### config.mk
export PLATFORM = asap7
export DESIGN_NAME = pipeline_run_controller
export DESIGN_NICKNAME = d
export VERILOG_FILES = /design/src/rtl/cpu_pkg.sv /design/src/rtl/pipeline_run_controller_sat_counter.sv /design/src/rtl/pipeline_run_controller.sv
export SDC_FILE = /design/constraint.sdc
export NUM_CORES = 1
export LEC_CHECK = 0
export BUFFER_PORTS_ARGS = -buffer_cell BUFx4_ASAP7_75t_R
export CORE_UTILIZATION = 51
export CORNER = TC
export CTS_CLUSTER_SIZE = 25
export DETAILED_ROUTE_END_ITERATION = 10
export GPL_ROUTABILITY_DRIVEN = 0
export GPL_TIMING_DRIVEN = 0
export MAX_ROUTING_LAYER = M5
export PLACE_DENSITY = 0.77
export SLEW_MARGIN = 20
export SYNTH_ARGS = -nofsm -noshare
export SYNTH_HDL_FRONTEND = slang
export SYNTH_HIERARCHICAL = 1
export SYNTH_MINIMUM_KEEP_SIZE = 0
export SYNTH_SLANG_ARGS = --single-unit
### constraint.sdc
# times in ps, capacitances in fF
create_clock -name i_clk -period 623 [get_ports i_clk]
set_input_delay 62.3 -clock i_clk [delete_from_list [all_inputs] [get_ports i_clk]]
set_output_delay 62.3 -clock i_clk [all_outputs]
set_load 1 [all_outputs]
### src/rtl/cpu_pkg.sv
// Shared CPU definitions: run-controller state encoding, debug command codes
// and the HALT opcode shared with the instruction decoder.
package cpu_pkg;

   typedef enum logic [2:0] {
      ST_IDLE   = 3'd0,
      ST_RUN    = 3'd1,
      ST_STEP   = 3'd2,
      ST_DRAIN  = 3'd3,
      ST_HALTED = 3'd4,
      ST_FLUSH  = 3'd5
   } run_state_e;

   localparam logic [1:0] CMD_NOP   = 2'b00;
   localparam logic [1:0] CMD_RUN   = 2'b01;
   localparam logic [1:0] CMD_STEP  = 2'b10;
   localparam logic [1:0] CMD_CLEAR = 2'b11;

   localparam logic [5:0] OP_HALT = 6'b111111;

   function automatic logic is_enabled_state(run_state_e s);
      return (s == ST_RUN) || (s == ST_STEP) || (s == ST_DRAIN);
   endfunction

endpackage

### src/rtl/pipeline_run_controller_sat_counter.sv
// Saturating up-counter with synchronous clear; holds at all-ones instead of wrapping.
module sat_counter #(
   parameter int W = 32
) (
   input  logic         i_clk,
   input  logic         i_reset,
   input  logic         clear,
   input  logic         inc,
   output logic [W-1:0] count
);

   always_ff @(posedge i_clk) begin
      if (i_reset || clear) begin
         count <= '0;
      end else if (inc && (count != '1)) begin
         count <= count + W'(1);
      end
   end

endmodule

### src/rtl/pipeline_run_controller.sv
// Debug-unit run controller: sequences pipeline enable/flush for run, single
// step, HALT drain and watchdog timeout.
//
// state  | meaning
// IDLE   | pipeline frozen, waiting for a command
// RUN    | free-running, watching for HALT in EX and the watchdog
// STEP   | one enabled cycle, then back to IDLE
// DRAIN  | HALT seen in EX; letting MEM/WB complete
// HALTED | program finished or timed out; only CLEAR leaves
// FLUSH  | one cycle clearing stage registers, PC and status
module pipeline_run_controller
   import cpu_pkg::*;
#(
   parameter int DRAIN_CYCLES = 2,
   parameter int MAX_CYCLES   = 1024,
   parameter int CNT_W        = 32
) (
   input  logic             i_clk,
   input  logic             i_reset,
   input  logic             i_cmd_valid,
   output logic             o_cmd_ready,
   input  logic [1:0]       i_cmd,
   input  logic             i_halt_in_ex,
   output logic             o_pipe_enable,
   output logic             o_pipe_flush,
   output logic             o_done,
   output logic             o_halted,
   output logic             o_timeout,
   output logic [2:0]       o_state,
   output logic [CNT_W-1:0] o_cycle_count
);

   localparam int DRAIN_W = (DRAIN_CYCLES < 1) ? 1 : $clog2(DRAIN_CYCLES + 1);
   localparam logic [DRAIN_W-1:0] DRAIN_LOAD = DRAIN_W'(DRAIN_CYCLES);
   localparam logic [CNT_W:0]     MAX_CMP    = (CNT_W+1)'(MAX_CYCLES);

   run_state_e         state, state_nxt;
   logic [DRAIN_W-1:0] drain_cnt, drain_nxt;
   logic               done_nxt, halted_nxt, timeout_nxt;
   logic               cmd_accept;
   logic               timeout_hit;
   logic [CNT_W:0]     cnt_plus1;

   assign o_state       = state;
   assign o_pipe_enable = is_enabled_state(state);
   assign o_pipe_flush  = (state == ST_FLUSH);
   assign o_cmd_ready   = (state == ST_IDLE) || (state == ST_HALTED);
   assign cmd_accept    = i_cmd_valid && o_cmd_ready;

   // Compare one bit wider so MAX_CYCLES equal to 2**CNT_W is still reachable.
   assign cnt_plus1   = {1'b0, o_cycle_count} + (CNT_W+1)'(1);
   assign timeout_hit = (cnt_plus1 == MAX_CMP);

   sat_counter #(.W(CNT_W)) u_cycle_cnt (
      .i_clk   (i_clk),
      .i_reset (i_reset),
      .clear   (state == ST_FLUSH),
      .inc     (o_pipe_enable),
      .count   (o_cycle_count)
   );

   always_comb begin
      state_nxt   = state;
      drain_nxt   = drain_cnt;
      done_nxt    = 1'b0;
      halted_nxt  = o_halted;
      timeout_nxt = o_timeout;
      case (state)
         ST_IDLE: begin
            if (cmd_accept) begin
               case (i_cmd)
                  CMD_RUN:   state_nxt = ST_RUN;
                  CMD_STEP:  state_nxt = ST_STEP;
                  CMD_CLEAR: state_nxt = ST_FLUSH;
                  default:   state_nxt = ST_IDLE;
               endcase
            end
         end
         ST_RUN, ST_STEP: begin
            if (i_halt_in_ex) begin
               if (DRAIN_CYCLES == 0) begin
                  state_nxt  = ST_HALTED;
                  halted_nxt = 1'b1;
                  done_nxt   = 1'b1;
               end else begin
                  state_nxt = ST_DRAIN;
                  drain_nxt = DRAIN_LOAD;
               end
            end else if (state == ST_STEP) begin
               state_nxt = ST_IDLE;
               done_nxt  = 1'b1;
            end else if (timeout_hit) begin
               state_nxt   = ST_HALTED;
               halted_nxt  = 1'b1;
               timeout_nxt = 1'b1;
               done_nxt    = 1'b1;
            end
         end
         ST_DRAIN: begin
            if (drain_cnt <= DRAIN_W'(1)) begin
               state_nxt  = ST_HALTED;
               drain_nxt  = '0;
               halted_nxt = 1'b1;
               done_nxt   = 1'b1;
            end else begin
               drain_nxt = drain_cnt - DRAIN_W'(1);
            end
         end
         ST_HALTED: begin
            if (cmd_accept && (i_cmd == CMD_CLEAR)) state_nxt = ST_FLUSH;
         end
         ST_FLUSH: begin
            state_nxt   = ST_IDLE;
            halted_nxt  = 1'b0;
            timeout_nxt = 1'b0;
            done_nxt    = 1'b1;
         end
         default: state_nxt = ST_IDLE;
      endcase
   end

   always_ff @(posedge i_clk) begin
      if (i_reset) begin
         state     <= ST_IDLE;
         drain_cnt <= '0;
         o_done    <= 1'b0;
         o_halted  <= 1'b0;
         o_timeout <= 1'b0;
      end else begin
         state     <= state_nxt;
         drain_cnt <= drain_nxt;
         o_done    <= done_nxt;
         o_halted  <= halted_nxt;
         o_timeout <= timeout_nxt;
      end
   end

endmodule
# After elaboration in Yosys (flattened, before gate mapping)

Index checks and enable logic that the tools add are counted.

Bits in registers: 40
Output and inout port bits: 41

$add $sub $neg: 3
Order comparisons: 1
Equality and inequality tests: 18
Muxes and demuxes: 22
Reduce and logical (&&, ||, !) cells: 16

Operator list:

| kind                  | count |
|---|---|
| $add 32x1->33 const B | 1 |
| $eq 33x11->1 const B  | 1 |
| $add 32x1->32 const B | 1 |
| $ne 32x32->1 const B  | 1 |
| $mux 3                | 6 |
| $pmux 3 s4            | 1 |
| $ne 2x2->1 const B    | 5 |
| $pmux 3 s3            | 1 |
| $mux 1                | 8 |
| $reduce_and 4->1      | 2 |
| $eq 3x2->1 const B    | 2 |
| $eq 3x3->1 const B    | 2 |
| $pmux 1 s3            | 2 |
| $reduce_and 5->1      | 1 |
| $eq 2x2->1 const B    | 2 |
| $logic_or 1x1->1      | 4 |
| $mux 2                | 2 |
| $ne 2x1->1 const B    | 2 |
| $ne 4x4->1 const B    | 1 |
| $pmux 2 s2            | 1 |
| $reduce_bool 2->1     | 2 |
| $eq 3x1->1 const B    | 1 |
| $logic_and 1x1->1     | 3 |
| $logic_not 3->1       | 1 |
| other kinds (7)       | 7 |

# Longest topological paths before layout

Gate-level depths: netlist of run 1.

Depth in word-level cells: 6
Gate-level depth with buffers: 9
Depth with buffers taken out: 9

# Cells and area by module

Netlist of run 1, hierarchy kept.

By module, submodules not included:

| module                  | instances | cells each | area an instance (sq um) | seq. area each (sq um) |
|---|---|---|---|---|
| sat_counter             | 1         | 218        | 27.265                   | 9.331 |
| pipeline_run_controller | 1         | 136        | 15.863                   | 2.333 |

# Worst setup path before layout of run 1

No wires, ideal clock.

Kind: register to register
From: register u_cycle_cnt.count[0]
To: register o_done
Arrival time: 408.9 ps
Setup slack: 192.6 ps
Cell stages (with the launch flop): 10
Buffers on the path: 0
Clock period less this slack: 430.4 ps
Cell sequence: DFFHQNx1 -> INVx1 -> AND4x1 -> AND4x1 -> XOR2x2 -> OR5x1 -> OR5x1 -> OR4x1 -> OA211x2 -> AOI211x1

Longest elaborated chain between the ends: 6

Ends and longest elaborated chain:

| element                | RTL line                                  | RTL |
|---|---|---|
| from (decl)            | pipeline_run_controller_sat_counter.sv:9  | `output logic [W-1:0] count` |
| from (signal assigned) | pipeline_run_controller_sat_counter.sv:16 | `count <= count + W'(1);` |
| $add 32x1->33          | pipeline_run_controller.sv:51             | `assign cnt_plus1 = {1'b0, o_cycle_count} + (CNT_W+1)'(1);` |
| $eq 33x11->1           | pipeline_run_controller.sv:52             | `assign timeout_hit = (cnt_plus1 == MAX_CMP);` |
| $mux 1                 | pipeline_run_controller.sv:92             | `end else if (timeout_hit) begin` |
| $mux 1                 | pipeline_run_controller.sv:89             | `end else if (state == ST_STEP) begin` |
| $mux 1                 | pipeline_run_controller.sv:80             | `if (i_halt_in_ex) begin` |
| $pmux 1 s3             | pipeline_run_controller.sv:68             | `case (state)` |
| to (signal assigned)   | pipeline_run_controller.sv:132            | `o_done <= done_nxt;` |
| to (decl)              | pipeline_run_controller.sv:26             | `output logic o_done,` |

No other way between the ends.
A chain may end at the register's enable or synchronous reset.

# Worst setup path after layout of run 1

Ends and elaborated chain as after synthesis.

==> results.yml, run 1 <==
clock_network:
  numClockSinks: 40
  insertion_delay_ps: 55
  post_cts_resized: 0
  clk_root_buffer_cell: "BUFx2_ASAP7_75t_R"
  htree_num_levels: 2
  cts_buffers: 5
  post-cts-setup-buffers: 0
  clock_tree_from_tritoncts: "built"
  cts.hold.buffers_added: 0
  clk_pin_slew_worst_paths_ps: 36
  cts-root-to-sink-buffers: 2
critical_path:
  endpoint: "o_done$_SDFF_PP0_"
  critPathTopFamily: "simple AND/OR/NAND/NOR gates"
  worst_path_largest_cell_delay_ps: 75
  cp_cell_sequence: "INVx1, AND4x1, AND4x1, XOR2x2, OR5x1, OR5x1, OR4x1, OA211x2, AOI211x1"
  crit_path_end_kind: "flop"
  worst_path_arrival_time_ps: 512
  crit_path_start: "u_cycle_cnt/count[0]$_SDFFE_PP0P_"
  worstReg2RegStart: "u_cycle_cnt/count[0]$_SDFFE_PP0P_"
  criticalPathCategory: "reg -> reg"
  critical_path_depth: 9
  ff_to_ff_path_depth: 9
  critical_register_to_register_path_endpoint: "o_done$_SDFF_PP0_"
  cp_num_buf_inv: 1
  worstPathRequired_ps: 662
  worst_path_max_delay_cell: "DFFHQNx1_ASAP7_75t_R"
  setup.reg_to_reg.worst_slack_ps: 150
  startpoint_type: "flop"
  crit_fanout: 6
route:
  vias_per_cell: 7.31
  wl_per_cell_um: 1.95
  detail_route.drc_violations: 0
  dr.first_iter.drc_count: 76
  vias: 3456
  final_antenna_net_count: 0
  totalWireLength_um: 924
  dr.pass1.iters: 3
yosys:
  post_synthesis_sequential_area_ratio_pct: 27.0
  share_of_the_synthesized_area_in_the_top_cell_type_pct: 27.0
  post_synth_net_total: 360
  async_flop_share_pct: 0
  synthesis.instances: 354
  synth.cell_area_um2: 43.1
  synth.avg_cell_area_um2: 0.122
  yosys_warnings: 33
  ys_dominant_reg_cell: "DFFHQNx1_ASAP7_75t_R"
  ys_ff_latch: 40
  synth_largest_area_cell: "DFFHQNx1_ASAP7_75t_R"
  ys_types: 39
  synth.top_cells.by_area: "DFFHQNx1_ASAP7_75t_R, INVx1_ASAP7_75t_R, AND4x1_ASAP7_75t_R"
timing:
  skew_ps: 5.90
  slew-limit-headroom_pct: 72.0
  timing.fmax_ghz: 2.11
  setup_viol: 0
  min_period_ps: 473
  grt_setup_unrepaired: "no"
  timing.setup.tns_ps: 0
  worst_slew_pin_slew_ps: 89.5
  finalHoldViolations: 0
  finalCritPeriodShare_pct: 76.0
  slew_violations: 0
power:
  power_density_mw_per_mm2: 3490
  cellLeakagePower_uw: 0.0485
  vdd.ir_drop.worst_v: 0.00128
run_status:
  result_of_the_run: "completed"
final_layout:
  num-nets-final: 413
  layout.cells.most_common_list: "INVx1_ASAP7_75t_R, BUFx4_ASAP7_75t_R, DFFHQNx1_ASAP7_75t_R, NAND2x1_ASAP7_75t_R, AND4x1_ASAP7_75t_R"
  post_route_cells_drive_above_1_share_pct: 31.9
  area.growth.synth_to_final_pct: 16.5
  antenna_cells: 0
  final_area_um2: 50.3
  layoutNonFillerInstCount: 473
  layout.cells.most_common: "INVx1_ASAP7_75t_R"
place:
  port_buffers: 46
  place_inst: 466
  placed_cell_area_um2: 49.7
  detailedPlacementHpwl_um: 735
grt:
  grt_pass1_vias: 3279
  global_route_congestion_overflow_total: 0
  grt_max_degree: 13
  grt_first_pass_wirelength_um: 1510
  globalRouteTotalUtil_pct: 12.0
job:
  max_cap_violations: 0
die:
  design.core.area_um2: 81.3
  die_h_um: 11.2
  io_pins: 47
  die-width_um: 11.2
  start_util_pct: 53.0
  fp-row-count: 33
  die-area_um2: 125
worst_hold_path:
  timing.hold.worst.class: "in -> reg"
==> cells in the mapped netlist (6+ instances only) <==
| library cell | number |
|---|---|
| AND2x2_ASAP7_75t_R | 9 |
| AND3x1_ASAP7_75t_R | 20 |
| AND4x1_ASAP7_75t_R | 21 |
| AND5x1_ASAP7_75t_R | 8 |
| AO21x1_ASAP7_75t_R | 20 |
| AOI211x1_ASAP7_75t_R | 9 |
| AOI21x1_ASAP7_75t_R | 8 |
| BUFx2_ASAP7_75t_R | 9 |
| DFFHQNx1_ASAP7_75t_R | 40 |
| INVx1_ASAP7_75t_R | 57 |
| NAND2x1_ASAP7_75t_R | 21 |
| NOR2x1_ASAP7_75t_R | 14 |
| OA211x2_ASAP7_75t_R | 8 |
| OA21x2_ASAP7_75t_R | 9 |
| OR2x2_ASAP7_75t_R | 6 |
| OR3x1_ASAP7_75t_R | 16 |
| OR4x1_ASAP7_75t_R | 15 |
| OR5x1_ASAP7_75t_R | 10 |
| XOR2x2_ASAP7_75t_R | 11 |
==> report_power, final <==
group	total (µW)	switching (µW)	internal, µW	leakage (µW)
Clock	35.2	25.6	9.59	0.000495
Combinational	56.7	30.8	25.8	0.0392
Sequential	83.3	3.00	80.3	0.00877
Total	175	59.5	116	0.0485
==> logic make-up after synthesis <==
logic type | synth area share (%)
AO/OA/AOI/OAI | 18.7
AND/OR/NAND/NOR | 39.8
buffers and inverters | 8.52
XOR/XNOR | 6.02
flip-flops | 27.0
==> layout make-up <==
| class | count | area (µm²) |
|---|---|---|
| Clock buffer | 5 | 0.365 |
| Fill cell | 441 | 31.1 |
| Timing Repair Buffer | 46 | 4.69 |
| Multi-Input combinational cell | 245 | 27.8 |
| Inverter | 57 | 2.49 |
| Buffer | 12 | 1.18 |
| Tap cell | 66 | 1.92 |
| Sequential cell | 40 | 11.7 |
| Clock inverter | 2 | 0.146 |
==> per-layer routing <==
layer,GRT usage [%],vias up,wire length [µm]
M1,-,1381,-
M2,20.9,1836,356
M3,19.4,217,460
M4,2.34,22,91
M5,1.69,0,16
M6,-,0,0
M7,-,-,0
==> metrics by stage <==
stage / total power (µW) / hold WS [ps] / setup slack (ps) / util (%)
after floorplan: 130 / 54.5 / 193 / -
after global placement: 144 / 56.2 / 158 / 61.2
after detailed placement: 144 / 56.6 / 159 / 61.2
after CTS: 176 / 43.6 / 153 / 61.8
after global routing: 181 / 43.3 / 136 / 61.8
final: 175 / 44.9 / 150 / 61.8
==> worst min path at each step <==
stage | startpoint | to | cells past startpoint
6_report | i_halt_in_ex | o_done$_SDFF_PP0_ | 3
5_1_grt | i_halt_in_ex | o_done$_SDFF_PP0_ | 3
3_3_place_gp | u_cycle_cnt/count[5]$_SDFFE_PP0P_ | u_cycle_cnt/count[5]$_SDFFE_PP0P_ | 1
4_1_cts | i_halt_in_ex | o_done$_SDFF_PP0_ | 3
2_1_floorplan | u_cycle_cnt/count[5]$_SDFFE_PP0P_ | u_cycle_cnt/count[5]$_SDFFE_PP0P_ | 1
3_5_place_dp | u_cycle_cnt/count[5]$_SDFFE_PP0P_ | u_cycle_cnt/count[5]$_SDFFE_PP0P_ | 1
==> sequential cells by signal (all words and copies together), names as in the netlist <==
signal	flops
drain_cnt	2
o_done	1
o_halted	1
o_state	3
o_timeout	1
u_cycle_cnt/count	32
==> worst min-delay path, stage by stage <==
cell and delay (ps):
BUFx4_ASAP7_75t_R 21, OR4x1_ASAP7_75t_R 17, AOI211x1_ASAP7_75t_R 16
Note: power is estimated with default switching activity, not from simulation.
==> inputs of run 2 (changes only) <==
ABC_AREA = 1   (was unset)
PLACE_DENSITY = 0.75   (was 0.77)
clock period = 476 ps   (was 623 ps; I/O delays follow)
==> run 2 against run 1 <==
- clock-buffer cell count is 2 higher
- flip-flop and latch count unchanged
- power grew 41%
- clock skew fell by 1.9 ps
- register-to-register slack lost 110 ps
- clock power increased by 87%
- critical path type unchanged
==> results.yml, run 2 <==
run_status:
  result_of_the_run: "completed"
power:
  power_density_mw_per_mm2: 3190
  cellLeakagePower_uw: 0.0699
  design_power_total_uw: 247
  vdd.ir_drop.worst_v: 0.00174
clock_network:
  insertion_delay_ps: 58
  htree_num_levels: 2
  clock_tree_from_tritoncts: "built"
  clk_root_buffer_cell: "BUFx4_ASAP7_75t_R"
  post-cts-setup-buffers: 0
  numClockSinks: 40
  cts-root-to-sink-buffers: 2
  post_cts_resized: 0
  cts.hold.buffers_added: 0
  clk_pin_slew_worst_paths_ps: 25
  cts_buffers: 5
yosys:
  ys_dominant_reg_cell: "DFFHQNx1_ASAP7_75t_R"
  post_synthesis_sequential_area_ratio_pct: 16.8
  synth.cell_area_um2: 69.3
  synthesis.instances: 643
  post-synth-top-count-cell: "NAND2x1_ASAP7_75t_R"
  synth.top_cells.by_area: "DFFHQNx1_ASAP7_75t_R, NAND2x1_ASAP7_75t_R, NOR2x1_ASAP7_75t_R"
  ys_types: 31
  ys_ff_latch: 40
  post_synth_net_total: 649
  async_flop_share_pct: 0
  share_of_the_synthesized_area_in_the_top_cell_type_pct: 16.8
  synth.avg_cell_area_um2: 0.108
  post_synth_most_frequent_cells: "NAND2x1_ASAP7_75t_R, NOR2x1_ASAP7_75t_R, INVx1_ASAP7_75t_R, OAI21x1_ASAP7_75t_R, DFFHQNx1_ASAP7_75t_R"
  synth_largest_area_cell: "DFFHQNx1_ASAP7_75t_R"
  yosys_warnings: 33
critical_path:
  critical_path_depth: 13
  critPathTopFamily: "simple AND/OR/NAND/NOR gates"
  timing.critical_path.mode_cell: "NAND2x1_ASAP7_75t_R"
  crit_path_end_kind: "flop"
  worstPathRequired_ps: 522
  critical_register_to_register_path_endpoint: "o_state[2]$_SDFFE_PP0P_"
  crit_path_start: "u_cycle_cnt/count[20]$_SDFFE_PP0P_"
  cp_num_buf_inv: 1
  setup.reg_to_reg.worst_slack_ps: 44
  criticalPathCategory: "reg -> reg"
  worst_path_max_delay_cell: "DFFHQNx1_ASAP7_75t_R"
  cp_cell_sequence: "INVx1, NAND2x1, NOR2x1, NAND2x1, NOR2x1, NAND3x1, NAND2x1, NAND2x1, NOR2x1, NAND3x1, OAI21x1, AO21x1, AOI21x1"
  crit_fanout: 7
  ff_to_ff_path_depth: 13
  worst_path_arrival_time_ps: 478
  endpoint: "o_state[2]$_SDFFE_PP0P_"
  worst_path_largest_cell_delay_ps: 73
  worstReg2RegStart: "u_cycle_cnt/count[20]$_SDFFE_PP0P_"
  startpoint_type: "flop"
final_layout:
  final_area_um2: 77.3
  layoutNonFillerInstCount: 781
  largest_register_ffs: 32
  multi_input_comb_area_um2: 52.3
  layout.cells.most_common_list: "NAND2x1_ASAP7_75t_R, NOR2x1_ASAP7_75t_R, INVx1_ASAP7_75t_R, BUFx4_ASAP7_75t_R, OAI21x1_ASAP7_75t_R"
  most_flop_heavy_register: "u_cycle_cnt/count"
  layout.filler_cells: 766
  num-nets-final: 702
  layout.area.seq_um2: 11.7
  layout.cells.most_common: "NAND2x1_ASAP7_75t_R"
  antenna_cells: 0
  area.growth.synth_to_final_pct: 11.6
  post_route_cells_drive_above_1_share_pct: 24.5
route:
  routed_wire_length_on_m3_um: 801
  m4RoutedLength_um: 94
  vias: 5147
  wl_per_cell_um: 1.90
  final_antenna_net_count: 0
  totalWireLength_um: 1490
  detail_route.drc_violations: 0
  dr.pass1.iters: 2
  dr.first_iter.drc_count: 75
  top_layer_used_by_detailed_routing: "M5"
  detail_route.wirelength.m2_um: 558
  vias_per_cell: 6.59
die:
  die-width_um: 13.7
  design.core.area_um2: 132
  start_util_pct: 52.6
  die_h_um: 13.7
  io_pins: 47
  die-area_um2: 186
  fp-row-count: 42
timing:
  timing.fmax_ghz: 2.32
  finalCritPeriodShare_pct: 90.7
  timing.setup.tns_ps: 0
  setup_viol: 0
  grt_setup_unrepaired: "no"
  min_period_ps: 432
  slew-limit-headroom_pct: 67.7
  worst_slew_pin_slew_ps: 103
  finalHoldViolations: 0
  slew_violations: 0
  skew_ps: 4.04
grt:
  globalRouteTotalUtil_pct: 13.1
  grt_first_pass_wirelength_um: 2360
  grt_pass1_vias: 4966
  global_route_congestion_overflow_total: 0
  grt_max_degree: 13
place:
  detailedPlacementHpwl_um: 1270
  port_buffers: 46
  placed_cell_area_um2: 76.4
  place_inst: 773
job:
  max_cap_violations: 0
worst_hold_path:
  timing.hold.worst.class: "in -> reg"
## run 2: cell count changes after synthesis, sizes merged, moves of 13 or more
cell   change
AOI21     +28
NAND3     +13
AND2      +30
NOR2     +120
OR4       -15
NAND2    +125
INV       +33
AND4      -25
OAI21     +45
## run 2: layer usage
metal  GRT usage [%]  vias to the layer above
M2              21.0                     2789
M7                 -                        -
M5              1.92                        0
M1                 -                     2101
M6                 -                        0
M4              2.01                       36
M3              23.3                      221
## run 2: cell families (layout without fill, tap and decap cells)
group	after synthesis	after routing	share of synthesized area [%]
simple gates	373	373	53.6
compound gates	114	114	18.5
buf+inv	102	156	7.72
flops	40	40	16.8
xor+xnor	14	14	3.35
## run 2: worst min-delay path: stages
cell and delay, ps:
BUFx4_ASAP7_75t_R 20, BUFx8_ASAP7_75t_R 24, AOI21x1_ASAP7_75t_R 8
## run 2: area by class of cell
cell class / instances / share of cell area [%]
Clock buffer: 7 / 1.02
Inverter: 90 / 5.15
Multi-Input combinational cell: 501 / 67.6
Clock inverter: 1 / 0.0943
Tap cell: 84 / 3.17
Sequential cell: 40 / 15.1
Buffer: 12 / 1.77
Timing Repair Buffer: 46 / 6.07
## run 2: worst min-delay path by stage
stage | startpoint | endpoint | cells after the start
2_1_floorplan | o_halted$_SDFFE_PP0P_ | o_halted$_SDFFE_PP0P_ | 1
3_5_place_dp | o_halted$_SDFFE_PP0P_ | o_halted$_SDFFE_PP0P_ | 1
5_1_grt | i_reset | o_state[1]$_SDFFE_PP0P_ | 3
4_1_cts | i_reset | o_done$_SDFF_PP0_ | 3
6_report | i_reset | o_state[1]$_SDFFE_PP0P_ | 3
3_3_place_gp | o_halted$_SDFFE_PP0P_ | o_halted$_SDFFE_PP0P_ | 1
## run 2: power breakdown
| part | total, µW | internal [µW] | switching, µW |
|---|---|---|---|
| clock | 65.8 | 30.7 | 35.1 |
| combinational | 71.2 | 29.0 | 42.1 |
| sequential | 110 | 106 | 4.13 |
## run 2: through the flow
stage	util (%)	hold WS [ps]	worst slack [ps]
floorplan	-	51.4	92.7
global placement	58.1	52.9	54.4
detailed placement	58.1	52.9	45.9
CTS	58.7	25.7	48.5
global route	58.7	23.7	33.3
finish	58.7	26.8	44.3
